==> config.mk <==
export PLATFORM = ihp-sg13g2
export DESIGN_NAME = fht_unloader
export DESIGN_NICKNAME = d
export VERILOG_FILES = /design/src/rtl/fht_unload_pkg.sv /design/src/rtl/fht_unload_rowbuf.sv /design/src/rtl/fht_unloader.sv
export SDC_FILE = /design/constraint.sdc
export NUM_CORES = 1
export LEC_CHECK = 0
export BUFFER_PORTS_ARGS = -buffer_cell sg13g2_buf_1
export CAP_MARGIN = 20
export CORE_UTILIZATION = 52
export CTS_BUF_LIST = sg13g2_buf_16
export CTS_CLUSTER_DIAMETER = 50
export DETAILED_ROUTE_END_ITERATION = 16
export GPL_ROUTABILITY_DRIVEN = 0
export HOLD_SLACK_MARGIN = 0.03
export PLACE_DENSITY = 0.86
export SLEW_MARGIN = 20
export SYNTH_ARGS = -nofsm -noshare
export SYNTH_HDL_FRONTEND = slang
export SYNTH_SLANG_ARGS = --single-unit
export TNS_END_PERCENT = 10
==> constraint.sdc <==
create_clock -name iCLK -period 1 [get_ports iCLK]
set_input_delay 0.05 -clock iCLK [delete_from_list [all_inputs] [get_ports iCLK]]
set_output_delay 0.05 -clock iCLK [all_outputs]
set_load 0.005 [all_outputs]
==> src/rtl/fht_unload_pkg.sv <==
// fht_unload_pkg -- shared types and helpers for the FHT result unloader.
//   fetch_state_t : states of the row-fetch FSM in fht_unloader
//   NUM_BANKS     : number of result banks read in parallel per row
//   bit_rev()     : reverse the low `width` bits of a value
package fht_unload_pkg;

  localparam int NUM_BANKS = 4;

  typedef enum logic [2:0] {
    ST_IDLE,
    ST_FETCH,
    ST_WAIT,
    ST_STALL,
    ST_END
  } fetch_state_t;

  // Shift-based reversal keeps every index constant, so any width up to 32 works.
  function automatic logic [31:0] bit_rev(input logic [31:0] value, input int width);
    logic [31:0] src;
    logic [31:0] res;
    src = value;
    res = '0;
    for (int i = 0; i < 32; i++) begin
      if (i < width) begin
        res = {res[30:0], src[0]};
        src = {1'b0, src[31:1]};
      end
    end
    return res;
  endfunction

endpackage

==> src/rtl/fht_unload_rowbuf.sv <==
// fht_unload_rowbuf -- ping-pong pair of 4-word row buffers.
// A capture writes all four banks of one row into the buffer under the
// capture pointer; the emit side serializes the buffer under the emit pointer
// one word per valid/ready handshake, bank0 first.
// Ports:
//   clk, rst_n     clock, synchronous active-low reset
//   cap_en         write cap_data into the capture buffer (must be free)
//   cap_data       one row, element b = bank b
//   emit_ready     consumer ready
//   emit_valid     current emit buffer holds unsent words
//   emit_data      word at emit_bank of the emit buffer (0 when not valid)
//   emit_bank      bank index of the word being presented
//   emit_release   bank3 handshake this cycle: emit buffer is freed
//   full_cnt       number of buffers currently holding unsent data
module fht_unload_rowbuf
  import fht_unload_pkg::*;
#(
  parameter int D_BIT = 16
) (
  input  logic                              clk,
  input  logic                              rst_n,
  input  logic                              cap_en,
  input  logic [NUM_BANKS-1:0][D_BIT-1:0]   cap_data,
  input  logic                              emit_ready,
  output logic                              emit_valid,
  output logic [D_BIT-1:0]                  emit_data,
  output logic [1:0]                        emit_bank,
  output logic                              emit_release,
  output logic [1:0]                        full_cnt
);

  logic [D_BIT-1:0] row_mem [2][NUM_BANKS];
  logic [1:0]       full_reg;
  logic             wr_sel_reg;
  logic             rd_sel_reg;
  logic [1:0]       bank_reg;
  logic             hs;

  assign emit_valid   = full_reg[rd_sel_reg];
  assign hs           = emit_valid & emit_ready;
  assign emit_release = hs & (bank_reg == 2'(NUM_BANKS - 1));
  assign emit_bank    = bank_reg;
  assign emit_data    = emit_valid ? row_mem[rd_sel_reg][bank_reg] : '0;
  assign full_cnt     = {1'b0, full_reg[0]} + {1'b0, full_reg[1]};

  // Data words carry no reset; emit_data is gated by the valid flag instead.
  always_ff @(posedge clk) begin
    if (cap_en) begin
      for (int b = 0; b < NUM_BANKS; b++) begin
        row_mem[wr_sel_reg][b] <= cap_data[b];
      end
    end
  end

  // Capture and release never touch the same buffer in one cycle: the capture
  // target is always a free buffer, the released one is always full.
  always_ff @(posedge clk) begin
    if (!rst_n) begin
      full_reg   <= '0;
      wr_sel_reg <= 1'b0;
      rd_sel_reg <= 1'b0;
      bank_reg   <= '0;
    end else begin
      if (cap_en) begin
        full_reg[wr_sel_reg] <= 1'b1;
        wr_sel_reg           <= ~wr_sel_reg;
      end
      if (hs) begin
        bank_reg <= bank_reg + 2'd1;
      end
      if (emit_release) begin
        full_reg[rd_sel_reg] <= 1'b0;
        rd_sel_reg           <= ~rd_sel_reg;
      end
    end
  end

endmodule

==> src/rtl/fht_unloader.sv <==
// fht_unloader -- reads the four result banks of fht_top row by row and
// streams the samples out in natural order (index = 4*row + bank) on a
// valid/ready interface. Optional bit-reversed row addressing.
// Optional feature macro: FHT_UNLOAD_SCALE_EN (adds SCALE_SH and iSCALE:
// saturating left shift of each sample, applied at capture).
// Ports:
//   iCLK, iRESET     clock, synchronous active-low reset
//   iSTART           one-cycle pulse, starts a pass when idle
//   iBITREV          latched on start: 1 = address bitrev(row), 0 = row
//   iSCALE           (FHT_UNLOAD_SCALE_EN only) latched on start
//   oADDR_RD         row read address to all four banks
//   iDATA_0..3       bank read data, valid RD_LAT cycles after the address
//   oDATA, oVALID    output sample stream, held while iREADY=0
//   iREADY           consumer ready
//   oLAST            marks sample N-1
//   oBUSY            pass in progress
module fht_unloader
  import fht_unload_pkg::*;
#(
  parameter int D_BIT  = 16,
  parameter int A_BIT  = 8,
  parameter int RD_LAT = 2
`ifdef FHT_UNLOAD_SCALE_EN
  , parameter int SCALE_SH = 9
`endif
) (
  input  logic             iCLK,
  input  logic             iRESET,
  input  logic             iSTART,
  input  logic             iBITREV,
`ifdef FHT_UNLOAD_SCALE_EN
  input  logic             iSCALE,
`endif
  output logic [A_BIT-1:0] oADDR_RD,
  input  logic [D_BIT-1:0] iDATA_0,
  input  logic [D_BIT-1:0] iDATA_1,
  input  logic [D_BIT-1:0] iDATA_2,
  input  logic [D_BIT-1:0] iDATA_3,
  output logic [D_BIT-1:0] oDATA,
  output logic             oVALID,
  input  logic             iREADY,
  output logic             oLAST,
  output logic             oBUSY
);

  localparam int CW = (RD_LAT > 1) ? $clog2(RD_LAT) : 1;
  localparam logic [A_BIT-1:0] LAST_ROW = '1;

  fetch_state_t                   state_reg;
  fetch_state_t                   state_next;
  logic [A_BIT-1:0]               row_reg;
  logic [CW-1:0]                  wait_cnt_reg;
  logic                           bitrev_reg;
  logic                           cap_en;
  logic                           last_hs;
  logic [NUM_BANKS-1:0][D_BIT-1:0] ram_word;
  logic [NUM_BANKS-1:0][D_BIT-1:0] cap_word;
  logic                           emit_valid;
  logic [D_BIT-1:0]               emit_data;
  logic [1:0]                     emit_bank;
  logic                           emit_release;
  logic [1:0]                     full_cnt;

  assign ram_word = {iDATA_3, iDATA_2, iDATA_1, iDATA_0};

`ifdef FHT_UNLOAD_SCALE_EN
  localparam int WW = D_BIT + SCALE_SH;
  logic scale_reg;

  // The result fits when the bits above the D_BIT sign position all agree
  // with it; otherwise clamp towards the sign of the wide value.
  for (genvar gi = 0; gi < NUM_BANKS; gi++) begin : g_scale
    logic signed [WW-1:0] wide;
    assign wide = WW'($signed(ram_word[gi])) <<< SCALE_SH;
    assign cap_word[gi] = !scale_reg ? ram_word[gi] :
        ((&wide[WW-1:D_BIT-1]) || !(|wide[WW-1:D_BIT-1])) ? wide[D_BIT-1:0] :
        wide[WW-1] ? {1'b1, {(D_BIT-1){1'b0}}} : {1'b0, {(D_BIT-1){1'b1}}};
  end
`else
  assign cap_word = ram_word;
`endif

  fht_unload_rowbuf #(
    .D_BIT (D_BIT)
  ) u_rowbuf (
    .clk          (iCLK),
    .rst_n        (iRESET),
    .cap_en       (cap_en),
    .cap_data     (cap_word),
    .emit_ready   (iREADY),
    .emit_valid   (emit_valid),
    .emit_data    (emit_data),
    .emit_bank    (emit_bank),
    .emit_release (emit_release),
    .full_cnt     (full_cnt)
  );

  assign oVALID  = emit_valid;
  assign oDATA   = emit_data;
  assign last_hs = oLAST & iREADY;

  // State register
  always_ff @(posedge iCLK) begin
    if (!iRESET) begin
      state_reg <= ST_IDLE;
    end else begin
      state_reg <= state_next;
    end
  end

  // Next state. Only one fetch is ever outstanding, so at capture time at most
  // one buffer is full; another fetch may start right away if that buffer is
  // empty or is being released in this same cycle.
  always_comb begin
    state_next = state_reg;
    case (state_reg)
      ST_IDLE:  if (iSTART) state_next = ST_FETCH;
      ST_FETCH: state_next = ST_WAIT;
      ST_WAIT: begin
        if (cap_en) begin
          if (row_reg == LAST_ROW) begin
            state_next = ST_END;
          end else if (full_cnt == 2'd0 || (full_cnt == 2'd1 && emit_release)) begin
            state_next = ST_FETCH;
          end else begin
            state_next = ST_STALL;
          end
        end
      end
      ST_STALL: if (full_cnt != 2'd2 || emit_release) state_next = ST_FETCH;
      ST_END:   if (last_hs) state_next = ST_IDLE;
      default:  state_next = ST_IDLE;
    endcase
  end

  // Outputs. In END no further captures happen, so a single full buffer is
  // necessarily the final row.
  always_comb begin
    cap_en   = (state_reg == ST_WAIT) && (wait_cnt_reg == CW'(RD_LAT - 1));
    oBUSY    = (state_reg != ST_IDLE);
    oLAST    = emit_valid && (state_reg == ST_END) && (full_cnt == 2'd1) &&
               (emit_bank == 2'(NUM_BANKS - 1));
    oADDR_RD = bitrev_reg ? A_BIT'(bit_rev(32'(row_reg), A_BIT)) : row_reg;
  end

  // Row counter, read-latency counter and per-pass options
  always_ff @(posedge iCLK) begin
    if (!iRESET) begin
      row_reg      <= '0;
      wait_cnt_reg <= '0;
      bitrev_reg   <= 1'b0;
`ifdef FHT_UNLOAD_SCALE_EN
      scale_reg    <= 1'b0;
`endif
    end else begin
      if (state_reg == ST_IDLE && iSTART) begin
        row_reg    <= '0;
        bitrev_reg <= iBITREV;
`ifdef FHT_UNLOAD_SCALE_EN
        scale_reg  <= iSCALE;
`endif
      end
      if (state_reg == ST_FETCH) begin
        wait_cnt_reg <= '0;
      end else if (state_reg == ST_WAIT) begin
        wait_cnt_reg <= wait_cnt_reg + 1'b1;
      end
      if (cap_en) begin
        row_reg <= row_reg + 1'b1;
      end
    end
  end

endmodule
==> results of run 1 <==
==> placed cells by master, fill, tap and decap left out, types with 6 or more instances in the layout <==
| cell | Yosys | routed |
|---|---|---|
| buf_1 | 12 | 110 |
| nand2_1 | 28 | 15 |
| nand2_2 | 1 | 14 |
| nor2_1 | 16 | 15 |
| tiehi | 1 | 148 |
| buf_4 | 2 | 11 |
| o21ai_1 | 14 | 14 |
| a21oi_1 | 31 | 16 |
| nand3_1 | 6 | 6 |
| buf_16 | 6 | 57 |
| buf_8 | 9 | 27 |
| dfrbpq_1 | 148 | 143 |
| nand2b_1 | 22 | 20 |
| mux4_1 | 32 | 32 |
| dlygate4sd3_1 | 0 | 66 |
| buf_2 | 10 | 26 |
| inv_1 | 7 | 19 |
| a21oi_2 | 0 | 15 |
| mux2_1 | 137 | 137 |
==> Yosys cell counts <==
master	n
a22oi_1	4
nand2b_1	22
buf_2	10
nor2b_1	3
buf_16	6
nand2b_2	1
xnor2_1	2
nand3_1	6
mux2_1	137
and3_1	2
and4_1	1
buf_4	2
or2_1	1
and2_1	4
a21oi_1	31
a21o_1	2
nor4_1	2
buf_8	9
xor2_1	2
nand4_1	3
inv_1	7
or3_1	1
nand2_2	1
nor3_1	2
buf_1	12
nor2_1	16
nand2_1	28
nor2_2	2
a221oi_1	1
dfrbpq_1	148
mux4_1	32
nor3_2	1
tiehi	1
o21ai_1	14
==> worst max path at each step <==
stage	from	cells after the start	slack [ps]	endpoint
floorplan	state_reg[2]	7	-110	u_rowbuf.row_mem[0][0]
global placement	state_reg[2]	6	-70	u_rowbuf.row_mem[0][55]
detailed placement	state_reg[2]	6	-100	u_rowbuf.row_mem[0][39]
CTS	flop	6	-260	oDATA[15]
global route	flop	6	-370	oDATA[0]
finish	flop	6	-330	oDATA[0]
==> per-stage QoR <==
| stage | cell area, µm² | total power (W) | instances | TNS (ps) |
|---|---|---|---|---|
| floorplan | 14150 | 0.01163 | 663 | -6218 |
| global placement | 15180 | 0.01210 | 800 | -3010 |
| detailed placement | 15180 | 0.01225 | 800 | -4523 |
| CTS | 19030 | 0.02232 | 931 | -10160 |
| global route | 19190 | 0.02319 | 934 | -24030 |
| finish | 19190 | 0.02270 | 934 | -17820 |
==> worst register-to-register path: cells and delay by family, from the launching register on <==
family	cells	stage delay [ps]
flip-flops	1	200
multiplexers	1	170
buffers and inverters	3	330
AND/OR/NAND/NOR	3	320
==> layout make-up <==
cell class	instances	area share (%)
clock buffer	49	11.58
clock inverter	13	0.3687
inverter	7	0.2080
multi-input combinational	321	27.38
sequential	148	37.82
tie	148	5.597
timing repair buffer	248	17.04
==> power groups by stage <==
stage	Clock [W]	Sequential (W)	Combinational [W]
final	0.00982	0.0104	0.00243
after CTS	0.00973	0.0104	0.00224
after global placement	0	0.0103	0.00184
after global routing	0.0101	0.0105	0.00258
after floorplan	0	0.0101	0.00150
after detailed placement	0	0.0103	0.00190
==> cell families (layout without fill, tap and decap cells) <==
kind of cell           Yosys count  in the layout  synth area share, %
multiplexers                   169            169                28.33
flip-flops                     148            148                55.45
AND/OR/NAND/NOR                 96             96                6.383
AO/OA/AOI/OAI                   52             52                3.759
buffers and inverters           46            317                5.578
XOR/XNOR                         4              4               0.4440
other                            1            148              0.05550
==> metal layers <==
layer / wire, µm / share of wire [%] / vias to the layer above
Metal1: - / - / 2716
Metal2: 19170 / 56 / 2956
Metal3: 13030 / 38 / 276
Metal4: 2151 / 6.3 / 4
Metal5: 50 / 0.15 / -
==> timing repair <==
item | 4_1_cts | 5_1_grt
hold buffers | 66 | 0
setup buffers | 3 | 3
endpoints found under the setup margin | 131 | 168
gates resized for setup | 83 | 24
hold endpoints to repair | 131 | 0
pin swaps | 13 | 11
==> run summary, run 1 <==
Metal2 global-route usage - 33.31%
Initial Utilization - 53.43%
Sequence of cells on the critical path - buf_16, buf_4, mux4_1, nand2_1, a21oi_2, buf_2
WP data arrival - 1280 ps
Max-fanout violation count - 1
Sw frac - 19.03%
FP Rows - 41
Tap cells - 0
CTS tree - done
Hold_sp - iREADY
Rel. slew slack - 92.25%
RSZ-0062 raised after global routing - yes
DRC errors left - 0
Largest area contributor in the netlist - dfrbpq_1
First-pass GRT wire length - 50.04 mm
Worst Setup Path Type - flop to output pin
R2R Path End - u_rowbuf.row_mem[0][10]
H-tree levels - 5
Setup violations, final - 157
GRT busiest layer - Metal2
All-Layer GR Usage - 12.16%
Req. time, crit path - 950 ps
Failing checks - fanout limit, setup timing
R2R Path Start - state_reg[1]
Wire length per cell - 36.84 µm
Metal3 Track Usage GR - 16.20%
Total gr overflow - 0
Leakage power - 557.1 nW
Antenna Cells - 0
Register area share after synthesis - 55.45%
Critical path endpoint category - output pin
PortBufs - 95
Yosys reg bits - 148
Hold endpoint - u_rowbuf.emit_bank[0]
Placement Setup Slack - -95.80 ps
Root Driver - buf_16
Total of warnings raised by yosys - 1
Vias per cell - 6.373
Cell internal pwr - 0.01838 W
Final hold vios - 0
Die width - 193.6 µm
Pwr Density - 1183 nW/µm²
Netlist cell types - 34
Avg Inst Size Synth - 25.34 µm²
Fin crit period - 1333 ps
Worst Hold Path Cells - 4
Clock power frac - 43.3%
R2r worst-path depth - 7
CP max-delay cell - mux4_1
Max FFs per register - 128
CTS sink count - 148
WL final - 34.41 mm
Share of post-route cells with drive strength above 1 - 17.88%
Worst Hold Class - input pin to flop
Final Skew - 5.586 ps
Final Max Slew Viols - 0
Combinational power share - 10.7%
Die extent in y - 193.6 µm
Top delay family on crit path - buffers and inverters
DR vias - 5952
Final #Nets - 992
Layout Utilization - 78.42%
I/O pin count - 96
Detailed Routing Iterations Pass 1 - 5
Die area - 37470 µm²
Clock latency on the worst-skew pair - 290 ps
Worst Slack Setup Final - -333.0 ps
Status - finished, violations left
Max-Cap Viols - 0
Worst Path Max Fanout - 7
Initial DRC Count - 469
DRT antenna net count - 0
Critical Path Source Type - flop
Register area - 7259 µm²
Register-to-register setup slack - -140 ps
CP peak stage delay - 290 ps
Measured slew at the worst slew-check pin - 194.4 ps
Fin crit share - 133.3%
WP buf/inv - 3
Max rail drop VDD - 18.78 mV
Metal4 Use GR - 1.079%
CTS Buf Count - 49
Clock Tree Buf Depth - 3
Final HPWL DP - 19.28 mm
Area Growth Syn to Fin - 46.77%
Switching power total - 0.004320 W
Core footprint - 24470 µm²
Worst-path clk slew - 20 ps
Largest net degree at the start of global routing - 17
Hold Worst Slack - 63.40 ps
Post-synth design cell area - 13080 µm²
Antenna violations before repair - 0
Multi-input gate area - 5255 µm²
Sequential power share - 46.0%
Fill count - 749
F_max - 750.2 MHz
Share of the synthesized area in the top cell type - 55.45%
Cell count after synthesis - 516
Largest cells by area after synthesis - dfrbpq_1 (55%), mux2_1 (19%), mux4_1 (9.3%)
Vias in the first global route - 6071
No activity file was read; power rests on OpenSTA's default activity.
==> run 2: changes to the inputs <==
--- a/config.mk
+++ b/config.mk
@@ -5,15 +5,16 @@
 export SDC_FILE = /design/constraint.sdc
 export NUM_CORES = 1
 export LEC_CHECK = 0
+export ABC_AREA = 1
 export BUFFER_PORTS_ARGS = -buffer_cell sg13g2_buf_1
 export CAP_MARGIN = 20
-export CORE_UTILIZATION = 52
+export CORE_UTILIZATION = 53
 export CTS_BUF_LIST = sg13g2_buf_16
 export CTS_CLUSTER_DIAMETER = 50
 export DETAILED_ROUTE_END_ITERATION = 16
 export GPL_ROUTABILITY_DRIVEN = 0
 export HOLD_SLACK_MARGIN = 0.03
-export PLACE_DENSITY = 0.86
+export PLACE_DENSITY = 0.87
 export SLEW_MARGIN = 20
 export SYNTH_ARGS = -nofsm -noshare
 export SYNTH_HDL_FRONTEND = slang
==> run summary, run 2 <==
I/O pin count - 96 (unchanged)
Power after layout - 0.02338 W (+3.0%)
Die width - 194.4 µm (+0.44%)
F_max - 720.0 MHz (-4.0%)
All-Layer GR Usage - 13.99% (+1.8 points)
Req. time, crit path - 950 ps (about the same)
Share of the synthesized area in the top cell type - 53.82% (-1.6 points)
Commonest non-fill, non-tap cells in the layout - tiehi (148), dfrbpq_1 (143), buf_1 (125)
Vias in the first global route - 7933 (+31%)
Root Driver - buf_16
First-pass GRT wire length - 59.74 mm (+19%)
DRC errors left - 0 (unchanged)
CTS sink count - 148 (unchanged)
Initial Utilization - 54.71% (+1.3 points)
Max FFs per register - 128 (unchanged)
Largest net degree at the start of global routing - 17 (unchanged)
CTS tree - done
Worst Slack Setup Final - -388.9 ps (-55.90 ps)
PortBufs - 95 (unchanged)
Most frequently used flop master after synthesis - dfrbpq_1
Core footprint - 24620 µm² (+0.61%)
Die extent in y - 194.4 µm (+0.44%)
Initial DRC Count - 1015 (+120%)
H-tree levels - 5 (unchanged)
WP data arrival - 1340 ps (+60 ps)
RSZ-0062 raised after global routing - yes
Total of warnings raised by yosys - 1 (unchanged)
Pwr Density - 1127 nW/µm² (-4.7%)
Final HPWL DP - 21.68 mm (+12%)
Commonest non-fill, non-tap cell in the layout - tiehi
Final #Nets - 1363 (+37%)
Die area - 37800 µm² (+0.89%)
Count leader, synth - dfrbpq_1
R2r worst-path depth - 9 (+2)
Fin crit share - 138.9% (+5.6 points)
Clock Tree Buf Depth - 3 (unchanged)
Max rail drop VDD - 40.21 mV (+110%)
Yosys reg bits - 148 (unchanged)
Layout Utilization - 84.28% (+5.9 points)
Critical path endpoint category - output pin
Status - finished, violations left
Tap cells - 0 (unchanged)
Worst Hold Path Cells - 4 (unchanged)
Total gr overflow - 0 (unchanged)
Largest cells by area after synthesis - dfrbpq_1 (54%), a21oi_1 (7.2%), o21ai_1 (6.4%)
Finished Cell Area - 20750 µm² (+8.1%)
Worst Hold Class - input pin to flop
Share of post-route cells with drive strength above 1 - 20.32% (+2.4 points)
Rel. slew slack - 89.84% (-2.4 points)
Wire length per cell - 35.30 µm (-4.2%)
WL final - 46.03 mm (+34%)
Commonest cells in the netlist - dfrbpq_1 (148), a21oi_1 (107), inv_1 (103)
Setup violations, final - 163 (+3.8%)
Fin crit period - 1389 ps (+55.90 ps)
Detailed Routing Iterations Pass 1 - 5 (unchanged)
Measured slew at the worst slew-check pin - 254.7 ps (+60.32 ps)
Antenna violations before repair - 0 (unchanged)
Netlist cell types - 29 (-15%)
Leakage power - 504.2 nW (-9.5%)
Avg Inst Size Synth - 16.11 µm² (-36%)
Max-fanout violation count - 1 (unchanged)
Worst Path Max Fanout - 8 (+1)
Max-Cap Viols - 0 (unchanged)
FP Rows - 41 (unchanged)
Placed Area - 16240 µm² (+7.0%)
Register area share after synthesis - 53.82% (-1.6 points)
DRT antenna net count - 0 (unchanged)
Worst Setup Path Type - flop to output pin
Vias per cell - 6.625 (+4.0%)
Critical Path Source Type - flop
Cell count after synthesis - 836 (+62%)
Clock latency on the worst-skew pair - 290 ps (about the same)
Final Skew - 9.240 ps (+3.653 ps)
Worst-path clk slew - 20 ps (about the same)
Largest area contributor in the netlist - dfrbpq_1
Placement Setup Slack - -290.6 ps (-194.8 ps)
Failing checks - fanout limit, setup timing
DR vias - 8639 (+45%)
Final Max Slew Viols - 0 (unchanged)
Area Growth Syn to Fin - 54.03%
Post-synth design cell area - 13470 µm² (+3.0%)
CTS Buf Count - 49 (unchanged)
Final hold vios - 0 (unchanged)
Antenna Cells - 0 (unchanged)
==> run 2: cell type report <==
type                       instances  area, µm²
clock inverter                    12      65.32
timing repair buffer             314       4286
sequential                       148       7259
multi-input combinational        525       5227
inverter                         108      616.9
fill                             677       3872
clock buffer                      49       2223
tie                              148       1074
==> run 2: where the power goes <==
part           switching (W)  internal, W  total [W]
Clock                0.00282      0.00713    0.00995
Combinational        0.00204      0.00140    0.00344
Sequential          0.000617      0.00937    0.00999
Total                0.00548       0.0179     0.0234
==> run 2: what timing repair did <==
item                                   CTS  global route
setup endpoints to repair              156           171
setup buffers                            3            12
hold buffers                            67             0
resized for setup                       95            80
endpoints found under the hold margin  132             0
pin swaps                               29            17
==> run 2: path summary, 6_finish.rpt <==
path	from	to	slack, ps
max	flop	oDATA[4]	-390
min	iSTART	bitrev_reg	150
max reg2reg	state_reg[2]	u_rowbuf.row_mem[0][29]	-280
min reg2reg	u_rowbuf.row_mem[0][22]	u_rowbuf.row_mem[0][22]	290
==> run 2: per-stage QoR <==
step / cells / hold slack (ps) / TNS, ps
2_1_floorplan: 983 / 149.4 / -289.3
3_3_place_gp: 1159 / 222.3 / -2071
3_5_place_dp: 1161 / 228.2 / -11150
4_1_cts: 1292 / 118.2 / -18270
5_1_grt: 1304 / 132.0 / -37890
6_report: 1304 / 152.0 / -26930
==> run 2: worst max-delay path, stage by stage, from the launching register on <==
cell,delay (ps)
dfrbpq_2,230
inv_4,70
buf_16,90
buf_16,80
buf_16,70
o21ai_1,160
a21o_1,180
a21oi_2,80
buf_2,90
==> run 2: cell families after synthesis <==
family                 count (synthesis)  share of synthesized area [%]
buffers and inverters                162                          10.01
AOI/OAI and AO/OA                    242                          17.15
other                                  1                        0.05388
muxes                                 31                          4.175
and+or+nand+nor                      252                          14.79
DFF                                  148                          53.82
==> run 2: layer usage <==
layer   global-route usage [%]  routed length [µm]  up-vias
Metal3                   18.31               16480      901
Metal1                       -                   -     3653
Metal2                   36.85               21060     4024
Metal4                   3.347                8172       61
Metal5                       0                 311        -
==> run 3: changes to the inputs <==
--- a/config.mk
+++ b/config.mk
@@ -13,8 +13,10 @@
 export CTS_CLUSTER_DIAMETER = 50
 export DETAILED_ROUTE_END_ITERATION = 16
 export GPL_ROUTABILITY_DRIVEN = 0
+export GPL_TIMING_DRIVEN = 0
 export HOLD_SLACK_MARGIN = 0.03
 export PLACE_DENSITY = 0.87
+export SKIP_LAST_GASP = 1
 export SLEW_MARGIN = 20
 export SYNTH_ARGS = -nofsm -noshare
 export SYNTH_HDL_FRONTEND = slang
==> run summary, run 3 (synthesis gave the netlist of run 2 again) <==
Status - finished, violations left
Failing checks - fanout limit, setup timing
Multi-input gate area - 5073 µm² (-3.0%)
Commonest non-fill, non-tap cell in the layout - buf_1
Final Max Slew Viols - 0 (unchanged)
Finished Cell Area - 20730 µm² (about the same)
Most used cell, CP - buf_2
Vias in the first global route - 7990 (+0.72%)
Initial Utilization - 54.71% (unchanged)
WP data arrival - 1390 ps (+50 ps)
Root Driver - buf_16
Die area - 37800 µm² (unchanged)
WL Metal3 - 15.46 mm (-6.2%)
H-tree levels - 5 (unchanged)
CP max-delay cell - dfrbpq_2
Leakage power - 500.8 nW (-0.67%)
RSZ-0062 raised after global routing - yes
Post-Route Setup TNS - -45640 ps (-18720 ps)
Max FFs per register - 128 (unchanged)
Hold Worst Slack - 90.80 ps (-61.24 ps)
Worst Setup Path Type - flop to output pin
Final #Nets - 1369 (+0.44%)
Clock Tree Buf Depth - 3 (unchanged)
WP buf/inv - 4 (-1)
Combinational power share - 14.4% (-0.3 points)
Placed Area - 15640 µm² (-3.7%)
Die width - 194.4 µm (unchanged)
Sequence of cells on the critical path - inv_4, buf_2, buf_4, nand3_1, a21o_1, a21oi_2, buf_2
Initial DRC Count - 862 (-15%)
All-Layer GR Usage - 14.20% (+0.21 points)
Final Skew - 15.19 ps (+5.953 ps)
Fill count - 700 (+3.4%)
Antenna Cells - 0 (unchanged)
Cell internal pwr - 0.01792 W (+0.12%)
Max-Cap Viols - 0 (unchanged)
CP peak stage delay - 230 ps (about the same)
Pwr Density - 1111 nW/µm² (-1.3%)
I/O pin count - 96 (unchanged)
Critical Path Source - u_rowbuf.emit_bank[0]
Fin crit period - 1445 ps (+55.94 ps)
Final HPWL DP - 22.79 mm (+5.1%)
Detailed Routing Iterations Pass 1 - 5 (unchanged)
Sw frac - 22.22% (-1.2 points)
Sequential power share - 43.0% (+0.3 points)
Switching power total - 0.005120 W (-6.5%)
Rel. slew slack - 89.10% (-0.74 points)
Setup violations, final - 168 (+3.1%)
DRC errors left - 0 (unchanged)
Final hold vios - 0 (unchanged)
Area Growth Syn to Fin - 53.89% (about the same)
Die extent in y - 194.4 µm (unchanged)
PortBufs - 94 (-1.1%)
Total gr overflow - 0 (unchanged)
Share of post-route cells with drive strength above 1 - 16.64% (-3.7 points)
WL final - 42.07 mm (-8.6%)
Clock latency on the worst-skew pair - 300 ps (about the same)
Commonest non-fill, non-tap cells in the layout - buf_1 (155), tiehi (148), dfrbpq_1 (138)
Antenna violations before repair - 0 (unchanged)
Layout Utilization - 84.19% (about the same)
F_max - 692.1 MHz (-3.9%)
Largest net degree at the start of global routing - 17 (unchanged)
Req. time, crit path - 950 ps (about the same)
Critical Path Source Type - flop
Wire length per cell - 32.12 µm (-9.0%)
Measured slew at the worst slew-check pin - 273.4 ps (+18.68 ps)
Register area - 7268 µm² (+0.13%)
WL Metal2 - 20.55 mm (-2.4%)
First-pass GRT wire length - 60.21 mm (+0.80%)
Top delay family on crit path - buffers and inverters
CTS sink count - 148 (unchanged)
Highest metal used - Metal5
Vias per cell - 6.308 (-4.8%)
DR vias - 8263 (-4.4%)
Max-fanout violation count - 1 (unchanged)
DRT antenna net count - 0 (unchanged)
Metal4 Wirelength - 5.895 mm (-28%)
FP Rows - 41 (unchanged)
Hold_sp - iREADY
Worst Slack Setup Final - -444.8 ps (-55.94 ps)
Worst Hold Class - input pin to flop
Worst Path Max Fanout - 8 (unchanged)
Worst-path clk slew - 20 ps (about the same)
Max rail drop VDD - 28.67 mV (-29%)
Clock power frac - 42.6% (about the same)
CTS tree - done
R2R Path Start - state_reg[2]
Tap cells - 0 (unchanged)
CTS Buf Count - 49 (unchanged)
Critical path endpoint category - output pin
Fin crit share - 144.5% (+5.6 points)
Core footprint - 24620 µm² (unchanged)
## run 3: cell count changes in the layout (fill, tap and decap cells not counted), sizes merged
cell / change
buf: +6
## run 3: layout make-up
type | instances | share of cell area, %
plain buffers | 51 | 4.639
clock buffers | 49 | 10.72
clock inverters | 12 | 0.3151
inverters | 108 | 3.116
multi-input cells | 525 | 24.47
flip-flops and latches | 148 | 35.06
tie cells | 148 | 5.181
repair buffers | 269 | 16.50
## run 3: what timing repair did
action,4_1_cts,5_1_grt
setup endpoints to repair,169,174
pin swaps,22,28
gates resized for setup,170,39
hold buffers,66,1
setup buffers,40,34
hold endpoints to repair,129,1
## run 3: path summary, 6_finish.rpt
check | depth (start not counted) | slack (ps) | endpoint
hold / removal | 3 | 90 | u_rowbuf.emit_bank[0]
hold reg to reg | 2 | 290 | u_rowbuf.row_mem[0][6]
setup / recovery | 7 | -440 | oDATA[4]
setup reg to reg | 15 | -430 | row_reg[6]
## run 3: worst register-to-register path: stages, from the launching register on
cell and delay, ps:
dfrbpq_2 180, inv_2 30, nand3_1 130, nor2_2 120, inv_2 50, buf_1 70
buf_1 60, buf_1 60, buf_1 60, buf_1 70, buf_1 80, buf_1 60
buf_1 80, a21oi_1 100, a22oi_1 90, nor2_1 60
## run 3: metrics by stage
stage	cells	power (W)	setup WS, ps
after CTS	1290	0.02233	-378.1
after global routing	1310	0.02364	-541.9
after floorplan	983	0.01147	-11.66
final	1310	0.02304	-444.8
after detailed placement	1128	0.01226	-904.7
after global placement	1077	0.01208	-339.5
## run 3: power by group through the flow
stage          Clock (W)  Sequential, W  Combinational, W
6_report         0.00982        0.00990           0.00332
5_1_grt           0.0101        0.00998           0.00357
4_1_cts          0.00966        0.00981           0.00285
3_5_place_dp           0        0.00984           0.00242
3_3_place_gp           0        0.00980           0.00229
2_1_floorplan          0        0.00970           0.00177
## run 3: routing by layer
layer / vias up / global-route usage [%]
Metal5: - / 0
Metal4: 19 / 3.742
Metal3: 712 / 18.58
Metal2: 3871 / 37.07
Metal1: 3661 / -
